## src/rtl/transpose_stream.sv

```systemverilog
// transpose_stream: streaming ROWS x COLS matrix buffer emitting column-major (transpose) or row-major (pass).
// Define TRANSPOSE_PINGPONG_EN for two banks (double buffering); otherwise a single bank is used.
module transpose_stream #(
  parameter int DATA_WIDTH = 8,
  parameter int ROWS       = 4,
  parameter int COLS       = 4
) (
  input  logic                  clk_p,
  input  logic                  rst_n,
  input  logic                  in_valid,
  output logic                  in_ready,
  input  logic [DATA_WIDTH-1:0] in_data,
  input  logic                  mode_trans,
  output logic                  out_valid,
  input  logic                  out_ready,
  output logic [DATA_WIDTH-1:0] out_data,
  output logic                  out_last
);

  localparam int N     = ROWS * COLS;
  localparam int CNT_W = $clog2(N);
  localparam int R_W   = (ROWS > 1) ? $clog2(ROWS) : 1;
  localparam int C_W   = (COLS > 1) ? $clog2(COLS) : 1;
`ifdef TRANSPOSE_PINGPONG_EN
  localparam int NB = 2;
`else
  localparam int NB = 1;
`endif

  typedef enum logic [1:0] {EMPTY, FILL, FULL, DRAIN} bank_state_e;

  bank_state_e bankState_q [NB];
  bank_state_e bankState_d [NB];
  logic        bankMode_q  [NB];
  logic        bankMode_d  [NB];

  logic [DATA_WIDTH-1:0] mem_q [NB][N];

  logic            wrBank_q, wrBank_d;
  logic            rdBank_q, rdBank_d;
  logic            outBank_q, outBank_d;
  logic [R_W-1:0]  wrR_q, wrR_d, rdR_q, rdR_d;
  logic [C_W-1:0]  wrC_q, wrC_d, rdC_q, rdC_d;
  logic            rdBusy_q, rdBusy_d;

  logic                  outValid_q, outValid_d;
  logic                  outLast_q, outLast_d;
  logic [DATA_WIDTH-1:0] outData_q, outData_d;

  logic             wrFire, wrLast, outFire, canLoad, rdLast, rdMode;
  logic [CNT_W-1:0] wrAddr, rdAddr;

  assign in_ready  = (bankState_q[wrBank_q] == EMPTY) || (bankState_q[wrBank_q] == FILL);
  assign out_valid = outValid_q;
  assign out_last  = outLast_q;
  assign out_data  = outData_q;

  assign wrFire  = in_valid && in_ready;
  assign wrLast  = (wrR_q == R_W'(ROWS - 1)) && (wrC_q == C_W'(COLS - 1));
  assign rdLast  = (rdR_q == R_W'(ROWS - 1)) && (rdC_q == C_W'(COLS - 1));
  assign outFire = outValid_q && out_ready;
  assign rdMode  = bankMode_q[rdBank_q];
  assign wrAddr  = CNT_W'(int'(wrR_q) * COLS + int'(wrC_q));
  assign rdAddr  = CNT_W'(int'(rdR_q) * COLS + int'(rdC_q));

  // rdBusy marks a DRAIN bank that still has elements not yet moved into the output register;
  // the bank itself stays DRAIN until its last element is actually handed off downstream.
  assign canLoad = (!outValid_q || out_ready) &&
                   ((bankState_q[rdBank_q] == FULL) ||
                    ((bankState_q[rdBank_q] == DRAIN) && rdBusy_q));

  always_comb begin
    bankState_d = bankState_q;
    bankMode_d  = bankMode_q;
    wrBank_d    = wrBank_q;
    rdBank_d    = rdBank_q;
    outBank_d   = outBank_q;
    wrR_d       = wrR_q;
    wrC_d       = wrC_q;
    rdR_d       = rdR_q;
    rdC_d       = rdC_q;
    rdBusy_d    = rdBusy_q;
    outValid_d  = outValid_q;
    outLast_d   = outLast_q;
    outData_d   = outData_q;

    if (wrFire) begin
      if (bankState_q[wrBank_q] == EMPTY) begin
        bankMode_d[wrBank_q]  = mode_trans;
        bankState_d[wrBank_q] = FILL;
      end
      if (wrLast) begin
        bankState_d[wrBank_q] = FULL;
        wrR_d = '0;
        wrC_d = '0;
`ifdef TRANSPOSE_PINGPONG_EN
        wrBank_d = ~wrBank_q;
`endif
      end else if (wrC_q == C_W'(COLS - 1)) begin
        wrC_d = '0;
        wrR_d = wrR_q + R_W'(1);
      end else begin
        wrC_d = wrC_q + C_W'(1);
      end
    end

    if (outFire && outLast_q) begin
      bankState_d[outBank_q] = EMPTY;
    end

    if (canLoad) begin
      outValid_d = 1'b1;
      outData_d  = mem_q[rdBank_q][rdAddr];
      outLast_d  = rdLast;
      outBank_d  = rdBank_q;
      if (bankState_q[rdBank_q] == FULL) begin
        bankState_d[rdBank_q] = DRAIN;
        rdBusy_d = 1'b1;
      end
      if (rdLast) begin
        rdBusy_d = 1'b0;
        rdR_d    = '0;
        rdC_d    = '0;
`ifdef TRANSPOSE_PINGPONG_EN
        rdBank_d = ~rdBank_q;
`endif
      end else if (rdMode) begin
        if (rdR_q == R_W'(ROWS - 1)) begin
          rdR_d = '0;
          rdC_d = rdC_q + C_W'(1);
        end else begin
          rdR_d = rdR_q + R_W'(1);
        end
      end else begin
        if (rdC_q == C_W'(COLS - 1)) begin
          rdC_d = '0;
          rdR_d = rdR_q + R_W'(1);
        end else begin
          rdC_d = rdC_q + C_W'(1);
        end
      end
    end else if (outFire) begin
      outValid_d = 1'b0;
      outLast_d  = 1'b0;
    end
  end

  always_ff @(posedge clk_p or negedge rst_n) begin
    if (!rst_n) begin
      for (int b = 0; b < NB; b++) begin
        bankState_q[b] <= EMPTY;
        bankMode_q[b]  <= 1'b0;
      end
      wrBank_q   <= 1'b0;
      rdBank_q   <= 1'b0;
      outBank_q  <= 1'b0;
      wrR_q      <= '0;
      wrC_q      <= '0;
      rdR_q      <= '0;
      rdC_q      <= '0;
      rdBusy_q   <= 1'b0;
      outValid_q <= 1'b0;
      outLast_q  <= 1'b0;
      outData_q  <= '0;
    end else begin
      bankState_q <= bankState_d;
      bankMode_q  <= bankMode_d;
      wrBank_q    <= wrBank_d;
      rdBank_q    <= rdBank_d;
      outBank_q   <= outBank_d;
      wrR_q       <= wrR_d;
      wrC_q       <= wrC_d;
      rdR_q       <= rdR_d;
      rdC_q       <= rdC_d;
      rdBusy_q    <= rdBusy_d;
      outValid_q  <= outValid_d;
      outLast_q   <= outLast_d;
      outData_q   <= outData_d;
    end
  end

  // Element storage needs no reset: bank state alone decides what is valid.
  always_ff @(posedge clk_p) begin
    if (wrFire) begin
      mem_q[wrBank_q][wrAddr] <= in_data;
    end
  end

endmodule

```

## config.mk

```make
export PLATFORM = asap7
export DESIGN_NAME = transpose_stream
export DESIGN_NICKNAME = d
export VERILOG_FILES = /design/src/rtl/transpose_stream.sv
export SDC_FILE = /design/constraint.sdc
export NUM_CORES = 1
export LEC_CHECK = 0
export BUFFER_PORTS_ARGS = -buffer_cell BUFx2_ASAP7_75t_R
export CORE_ASPECT_RATIO = 1.75
export CORE_MARGIN = 1
export CORE_UTILIZATION = 56
export CORNER = TC
export CTS_CLUSTER_DIAMETER = 30
export DETAILED_ROUTE_END_ITERATION = 7
export PLACE_DENSITY = 0.75
export SLEW_MARGIN = 20
export SYNTH_ARGS = -nofsm -noshare
export SYNTH_HDL_FRONTEND = slang
export SYNTH_SLANG_ARGS = --single-unit
```

## constraint.sdc

```tcl
# times in ps, capacitances in fF
create_clock -name clk_p -period 760 [get_ports clk_p]
set_clock_uncertainty 15 [all_clocks]
set_input_delay 38 -clock clk_p [delete_from_list [all_inputs] [get_ports clk_p]]
set_output_delay 38 -clock clk_p [all_outputs]
set_load 2 [all_outputs]
```

==> reports/results.ini, run 1 <==
[placement]
place_area_um2 = 102.6
dpl.hpwl_um = 1343
globalplace.congestion = 0.5830
io_buffer_count = 23

[critical_path]
critPathSlowestCell = DFFASRHQNx1
cp_max_fo = 37
endpoint_kind = flip-flop
startpoint_type = flip-flop
crit_type = flip-flop to flip-flop
cp_cell_sequence = BUFx3, BUFx16f, BUFx16f, NAND2x1, OA21x2, AO32x1, OA21x2, AO221x1
cp.required_ps = 809
crit_arrival_ps = 420
max_stage_delay_ps = 72

[global_routing]
grt_use_m2_pct = 21.42
busiest_layer = M3
overflow = 0
m4_usage_pct = 2.146
grt_usage_pct = 10.62
grt_pass1_vias = 6224
grt_pass1_wl_um = 3227
grt_max_degree = 74
grtUsagem3_pct = 24.73

[synthesis]
syn_inst = 748
ys_ff_latch = 150
seq_area_frac_synth_pct = 45.23
avgSynthCellArea_um2 = 0.1350
synth_warnings = 1
synth_area_leaders = DFFHQNx1, NAND2x1, OA21x2
synth_cell_types = 31
synth_area_um2 = 101.0
synth_top_area_share_pct = 36.97
synth_top_area_cell = DFFHQNx1

[route]
wl_per_cell_um = 2.208
drc = 0
avgViaCountPerCell = 7.100
first_iter_violations = 129
vias = 6532
drt_wl_total_um = 2031
antenna_left = 0
first_pass_iters = 3

[clock_network]
cts_hold_buf = 19
cts_resized = 0
clock_latency_ps = 86
post-cts-setup-buffers = 0
cts-buffers-inserted = 17
htreeDepth = 4
clkSlewWorstSetupHoldPaths_ps = 16
cts_tree = built
clock-sinks = 150
root_buffer = BUFx4
clk_path_buf_depth = 2

[sta]
hold_violations = 0
final-setup-viol-count = 0
whs_ps = 5.375
rsz0062_at_grt = false
max_freq_ghz = 2.694
period_needed_ps = 371.1
slew_headroom_pct = 51.51
worst_pin_slew_ps = 155.2
tns_ps = 0
period_share_pct = 48.83
drv_slew = 0

[cells_and_area]
final_net_count = 791
drive_above_1_share_pct = 30.89
areaGrowthSynthToFinish_pct = 10.20
antenna_cells = 0
final_cell_area_um2 = 111.2

[status]
status = finished, final reports clean

[floorplan]
die_h_um = 19.76
die-area_um2 = 240.1
num_rows = 65
start_util_pct = 56.96
coreArea_um2 = 177.2
die_w_um = 12.15
io_pins = 24

[power_and_ir_drop]
cellLeakagePower_nw = 88.20
power_density_nw_per_um2 = 12220
irDropWorstVdd_uv = 4376

[hold_path]
hp-class = input port to flip-flop

[run]
maxCapViolations = 0

[logic make-up (layout without fill, tap and decap cells)]
family                 after synthesis  in the layout  share of synthesized area (%)
flip-flops                         150            150                          45.23
XOR/XNOR                             7              7                          1.112
AND/OR/NAND/NOR                    274            274                          24.02
AO/OA/AOI/OAI                      229            229                          23.30
other                                1             22                        0.04333
buffers and inverters               87            108                          6.297
[synthesized netlist by cell type, drive strengths merged]
| master | n |
|---|---|
| NOR2 | 70 |
| AO221 | 8 |
| OA21 | 92 |
| INV | 31 |
| OAI21 | 1 |
| AO32 | 10 |
| AND2 | 48 |
| DFFHQN | 128 |
| OA211 | 2 |
| OR4 | 1 |
| OR2 | 3 |
| NAND2 | 136 |
| TIEHI | 1 |
| AND3 | 7 |
| XNOR2 | 7 |
| AND4 | 3 |
| DFFASRHQN | 22 |
| AO33 | 8 |
| AO22 | 17 |
| AO21 | 90 |
| AOI211 | 1 |
| OR3 | 2 |
| BUF | 56 |
| OR5 | 4 |
[area by class of cell]
type	instances	area [um^2]
clock inverters	5	0.4228
multi-input cells	510	48.89
clock buffers	26	6.240
fillers	875	65.97
tie cells	22	0.9623
flip-flops and latches	150	45.66
inverters	31	1.400
repair buffers	46	3.878
well taps	130	3.791
[layer usage]
metal / up-vias / wire, um
M3: 320 / 1145
M5: 0 / 49
M7: - / 0
M2: 3636 / 686
M4: 34 / 149
M6: 0 / 0
M1: 2542 / -
[where the power goes]
group | leakage (nW) | switching, W | internal (W) | total (W)
logic | 45.2 | 0.000240 | 0.000300 | 0.000539
clock network | 10.1 | 0.0000937 | 0.000178 | 0.000272
registers | 32.9 | 0.000101 | 0.000447 | 0.000549
[flip-flops by register name, indices dropped and copies added (netlist names)]
name and cells:
mem_q 128, out_data 8, bankState_q 2, rdC_q 2, rdR_q 2, wrC_q 2
wrR_q 2, bankMode_q 1, out_last 1, out_valid 1, rdBusy_q 1
[cells in the final DEF (no fill, tap or decap), drive strengths merged]
cell       count
NAND2        136
DFFHQN       128
OA21          92
AO21          90
BUF           72
NOR2          70
AND2          48
INV           36
DFFASRHQN     22
TIEHI         22
AO22          17
AO32          10
AO33           8
AO221          8
AND3           7
XNOR2          7
OR5            4
OR2            3
AND4           3
OR3            2
OA211          2
OR4            1
OAI21          1
AOI211         1
[through the flow]
| stage | utilization [%] | total power [W] | std cells | setup slack (ps) |
|---|---|---|---|---|
| 2_1_floorplan | - | 0.001022 | 769 | 467.5 |
| 3_3_place_gp | 57.87 | 0.001073 | 868 | 401.4 |
| 3_5_place_dp | 57.87 | 0.001079 | 868 | 398.0 |
| 4_1_cts | 62.41 | 0.001351 | 918 | 396.7 |
| 5_1_grt | 62.77 | 0.001398 | 920 | 394.4 |
| 6_report | 62.77 | 0.001360 | 920 | 388.9 |
[worst paths after layout]
check	start	cells past startpoint	to	slack (ps)
min in group asynchronous	rst_n	5	out_last	13
max in group asynchronous	rst_n	5	out_data[3]	682
hold reg to reg	mem_q[0][85]	2	mem_q[0][85]	50
setup / recovery	rdC_q[0]	8	out_data[3]	389
hold / removal	in_data[4]	3	mem_q[0][36]	5
setup reg to reg	rdC_q[0]	8	out_data[3]	389
[worst max-delay path: cells and delay by family (launching register included)]
kind	cells	cell delay (ps)
flops	1	72
compound gates	4	103
simple gates	1	21
buf+inv	3	99
No activity file was read; power rests on OpenSTA's default activity.
==> inputs of run 2 (changes only) <==
Settings changed: ABC_AREA set to 1, PLACE_DENSITY 0.75 to 0.78.
Clock period 760 ps to 310 ps, I/O delays scaled along.
==> run 2 against run 1 <==
Final cell count rose by 9.8%; core utilization rose by 0.44 points; final area rose by 9.9%; first-iteration DRC count fell by 7.0%; worst setup slack got worse by 370 ps; maximum frequency rose by 27%; area after synthesis rose by 8.7%; non-clock buffer count rose by 26; combinational power rose to 2.8 times the previous value; register-to-register slack got worse by 370 ps; sequential share of layout area fell by 3.7 points; highest routed layer unchanged.
==> reports/results.ini, run 2 <==
[sta]
worst_pin_slew_ps = 141.1
hold_violations = 0
rsz0062_at_grt = false
drv_slew = 0
tns_ps = 0
max_freq_ghz = 3.422
slew_headroom_pct = 55.89
period_needed_ps = 292.2
final-setup-viol-count = 0
period_share_pct = 94.27

[critical_path]
cp.required_ps = 360
path_buf_inv = 1
critPathSlowestCell = DFFASRHQNx1
endpoint_kind = flip-flop
crit_type = flip-flop to flip-flop
cp_max_fo = 16
max_stage_delay_ps = 70
cp_cell_sequence = INVx1, AOI21x1, OAI21x1, OR3x1, XOR2x2
startpoint_type = flip-flop
crit_arrival_ps = 342
cp_top_family = compound AO/OA/AOI/OAI gates

[global_routing]
grt_usage_pct = 10.66
overflow = 0
grt_max_degree = 67
grt_pass1_vias = 6538
grt_pass1_wl_um = 3441

[synthesis]
synth_warnings = 1
synth_cell_types = 33
synth_common_cells = NOR2x1, DFFHQNx1, NAND2x1, OA21x2, OAI21x1
synth_top_area_share_pct = 34.01
ys_ff_latch = 150
synth_area_um2 = 109.8
synth_ff_type = DFFHQNx1
seq_area_frac_synth_pct = 41.60
syn_inst = 799
synth_area_leaders = DFFHQNx1, NOR2x1, OAI21x1
yosysMostFrequentCell = NOR2x1
async_reset_ff_share_pct = 14.67
avgSynthCellArea_um2 = 0.1374
synth_top_area_cell = DFFHQNx1

[cells_and_area]
stdcell_count = 1010
layout_commonest_cell = NOR2x1
drive_above_1_share_pct = 26.89
regArea_um2 = 45.66
final_net_count = 874
largest_reg_flops = 128
multi_input_area_um2 = 57.53
areaGrowthSynthToFinish_pct = 11.34
top_register = mem_q
final_cell_mix = NOR2x1, DFFHQNx1, NAND2x1, OA21x2, OAI21x1
final_core_util_pct = 63.21
fillerInstances = 908
antenna_cells = 0

[route]
first_pass_iters = 3
route.m3.wl_um = 1264
drt_wl_total_um = 2176
drc = 0
first_iter_violations = 120
wl_m2_um = 730
vias = 6916
wl_m4_um = 124
wl_per_cell_um = 2.154
antenna_left = 0
avgViaCountPerCell = 6.848

[clock_network]
post-cts-setup-buffers = 0
clock_latency_ps = 85
htreeDepth = 4
cts-buffers-inserted = 17
clkSlewWorstSetupHoldPaths_ps = 17
clock-sinks = 150
cts_tree = built
root_buffer = BUFx4
clk_path_buf_depth = 2

[floorplan]
die-area_um2 = 258.2
die_w_um = 12.58
start_util_pct = 56.77
io_pins = 24
num_rows = 68
coreArea_um2 = 193.3
die_h_um = 20.52

[run]
maxCapViolations = 0

[power_and_ir_drop]
switching_share_pct = 39.47
power_density_nw_per_um2 = 27710
power_w = 0.003386
p_int_w = 0.002049
clkPwrFrac_pct = 19.0
cellLeakagePower_nw = 97.34
p_sw_w = 0.001336
seq_power_share_pct = 36.0
irDropWorstVdd_uv = 13530
power_frac_comb_pct = 45.0

[hold_path]
hp-class = input port to flip-flop

[placement]
globalplace.congestion = 0.6010
io_buffer_count = 23
dp.cells = 942
dpl.hpwl_um = 1491

[status]
status = finished, final reports clean

[run 2: cell types whose count changed after synthesis, moves of 37 or more]
| cell | change |
|---|---|
| AND2x2 | -37 |
| AO21x1 | -37 |
| AOI21x1 | +41 |
| NAND2x1 | -53 |
| NOR2x1 | +113 |
| OAI21x1 | +73 |
[run 2: cell families (layout without fill, tap and decap cells)]
logic type      count (synthesis)  in the layout  synth area share [%]
compound gates                253            253                 24.47
xor+xnor                        6              6                0.8767
other cells                     1             22               0.03985
buf+inv                        75            129                 5.991
simple gates                  314            314                 27.02
flops                         150            150                 41.60
[run 2: metrics by stage]
stage               worst slack, ps  hold WS (ps)  instance area [um^2]
floorplan                     40.20        -20.66                 110.7
global placement              19.92         17.53                 112.5
detailed placement            21.47         18.84                 112.5
CTS                           11.96        0.3200                 122.0
global route                  13.60         1.427                 122.2
finish                        17.75         4.316                 122.2
[run 2: per-layer routing]
metal | vias to the layer above | share of wire (%) | track usage, %
M7 | - | 0 | 0
M6 | 0 | 0 | 0
M5 | 0 | 2.6 | 2.998
M4 | 33 | 5.7 | 1.835
M3 | 255 | 58 | 25.27
M2 | 3922 | 34 | 21.02
M1 | 2706 | - | -
[run 2: path summary, 6_finish.rpt]
check	depth (start not counted)	slack, ps	start	to
min in group asynchronous	6	5	rst_n	bankState_q[0]
worst min register to register	1	42	out_last	out_last
max in group asynchronous	6	241	rst_n	out_data[5]
worst max-delay path	5	18	bankState_q[0]	rdR_q[1]
worst max register to register	5	18	bankState_q[0]	rdR_q[1]
worst min-delay path	4	4	in_data[4]	mem_q[0][52]
[run 2: power groups by stage]
stage	sequential, W	combinational, W	clock [W]
after floorplan	0.00121	0.00134	0
after global placement	0.00123	0.00148	0
after detailed placement	0.00124	0.00150	0
after CTS	0.00122	0.00152	0.000646
after global routing	0.00123	0.00159	0.000664
final	0.00122	0.00153	0.000643
[run 2: worst min-delay path, stage by stage]
cell and delay (ps):
BUFx2 15, BUFx2 17, BUFx2 37, OA21x2 32
[run 2: cell type report]
| type | count | area share [%] |
|---|---|---|
| Clock buffer | 22 | 4.355 |
| Clock inverter | 10 | 1.396 |
| Inverter | 25 | 1.014 |
| Multi-Input combinational cell | 573 | 47.08 |
| Sequential cell | 150 | 37.37 |
| Tap cell | 136 | 3.245 |
| Tie cell | 22 | 0.7874 |
| Timing Repair Buffer | 72 | 4.760 |
[run 2: repair_timing]
item | in CTS | in global routing
hold buffers | 34 | 2
setup endpoints to repair | 0 | 3
resized for setup | 0 | 2
hold endpoints to repair | 163 | 6
==> inputs of run 3 (changes only) <==
Settings changed: CAP_MARGIN set to 20, GPL_TIMING_DRIVEN set to 0.
==> run 3 against run 2 <==
Largest power group unchanged; worst setup slack lost 11 ps; highest routed layer unchanged; core utilization grew 1.5 points; total power shrank 1.5%; first-iteration DRC count shrank 40%; largest cell class unchanged; combinational power grew 3%; wire length grew 11%.
==> reports/results.ini, run 3 (synthesis results as in run 2) <==
[global_routing]
overflow = 0
grt_pass1_wl_um = 3705
grt_usage_pct = 11.80
grt_max_degree = 23
grt_pass1_vias = 6808

[sta]
tns_ps = 0
final-setup-viol-count = 0
period_share_pct = 97.83
period_needed_ps = 303.3
rsz0062_at_grt = false
hold_violations = 0
max_freq_ghz = 3.297
worst_pin_slew_ps = 101.5
whs_ps = 2.644
slew_headroom_pct = 68.29
drv_slew = 0

[route]
first_iter_violations = 72
drc = 0
vias = 7175
antenna_left = 0
drt_wl_total_um = 2424
avgViaCountPerCell = 6.762
first_pass_iters = 4
wl_per_cell_um = 2.285

[clock_network]
clock_latency_ps = 86
cts-buffers-inserted = 17
clk_path_buf_depth = 2
root_buffer = BUFx4
clkSlewWorstSetupHoldPaths_ps = 16
clock-sinks = 150
cts_tree = built
htreeDepth = 4

[critical_path]
critPathMostFrequentCell = BUFx2
cp.required_ps = 362
startpoint_type = flip-flop
crit_type = flip-flop to flip-flop
path_buf_inv = 5
max_stage_delay_ps = 72
cp_top_family = buffers and inverters
endpoint_kind = flip-flop
cp_max_fo = 10
cp_cell_sequence = INVx1, AOI21x1, OAI21x1, BUFx2, INVx1, AO21x1, BUFx2, OAI22x1, BUFx2
crit_arrival_ps = 355
critPathSlowestCell = DFFASRHQNx1

[placement]
dp.cells = 979
io_buffer_count = 23
dpl.hpwl_um = 1780
globalplace.congestion = 0.5736
place_area_um2 = 116.3

[cells_and_area]
stdcell_count = 1061
top_register = mem_q
fillerInstances = 968
final_net_count = 925
final_cell_mix = NOR2x1, DFFHQNx1, BUFx2, NAND2x1, OA21x2
antenna_cells = 0
drive_above_1_share_pct = 30.70
final_cell_area_um2 = 125.2
areaGrowthSynthToFinish_pct = 14.07
layout_commonest_cell = NOR2x1
largest_reg_flops = 128

[floorplan]
io_pins = 24
coreArea_um2 = 193.3
die-area_um2 = 258.2
num_rows = 68
die_h_um = 20.52
start_util_pct = 56.77
die_w_um = 12.58

[status]
status = finished, final reports clean

[power_and_ir_drop]
power_w = 0.003334
irDropWorstVdd_uv = 13380
p_int_w = 0.002012
cellLeakagePower_nw = 104.5
power_frac_comb_pct = 47.5
seq_power_share_pct = 36.4
clkPwrFrac_pct = 16.1
switching_share_pct = 39.66
p_sw_w = 0.001322
power_density_nw_per_um2 = 26630

[run]
maxCapViolations = 0

[hold_path]
hp-class = input port to async pin

run 3: tightest hold or removal path, stage by stage:
cell and delay [ps]:
BUFx2 13, BUFx2 16, BUFx2 16, BUFx2 16, BUFx2 16, BUFx2 47
run 3: what timing repair did:
action / 4_1_cts / 5_1_grt
setup buffers: 0 / 0
gates resized for setup: 0 / 1
setup endpoints to repair: 0 / 2
hold buffers: 50 / 0
endpoints found under the hold margin: 161 / 0
run 3: layer usage:
metal  routed length [um]  up-vias  GRT usage, %  share of wire, %
M7                      0        -             0                 0
M6                      0        0             0                 0
M5                     77        0         3.818               3.2
M4                    148       50         2.154               6.1
M3                   1434      299         28.97                59
M2                    764     4018         21.56                32
M1                      -     2808             -                 -
run 3: path summary, 6_finish.rpt:
kind | startpoint | endpoint | slack [ps] | depth (start not counted)
worst max-delay path | bankState_q[0] | out_last | 7 | 9
min in group clk_p | in_data[5] | mem_q[0][69] | 6 | 5
worst min-delay path | rst_n | bankState_q[1] | 3 | 6
worst max register to register | bankState_q[0] | out_last | 7 | 9
worst min register to register | rdBusy_q | rdBusy_q | 47 | 1
max in group asynchronous | rst_n | out_data[0] | 242 | 6
run 3: power groups by stage:
| stage | Clock, W | Combinational [W] | Sequential [W] |
|---|---|---|---|
| after global routing | 0.000556 | 0.00165 | 0.00123 |
| after global placement | 0 | 0.00152 | 0.00123 |
| after detailed placement | 0 | 0.00154 | 0.00123 |
| after floorplan | 0 | 0.00134 | 0.00121 |
| final | 0.000536 | 0.00158 | 0.00121 |
| after CTS | 0.000540 | 0.00158 | 0.00121 |
run 3: through the flow:
step / setup slack [ps] / util [%]
6_report: 6.733 / 64.76
5_1_grt: 0.3562 / 64.76
4_1_cts: 10.79 / 64.75
3_5_place_dp: 12.77 / 60.17
3_3_place_gp: 17.48 / 60.17
2_1_floorplan: 40.20 / -
run 3: cell type report:
class                      instances  area (um^2)  share of cell area (%)
clock buffer                      27        4.826                   3.855
buffer                            50        5.380                   4.297
multi-input combinational        573        57.47                   45.91
tap                              136        3.966                   3.168
sequential                       150        45.66                   36.47
timing repair buffer              73        5.322                   4.251
inverter                          25        1.210                  0.9666
clock inverter                     5       0.3937                  0.3144
tie                               22       0.9623                  0.7686
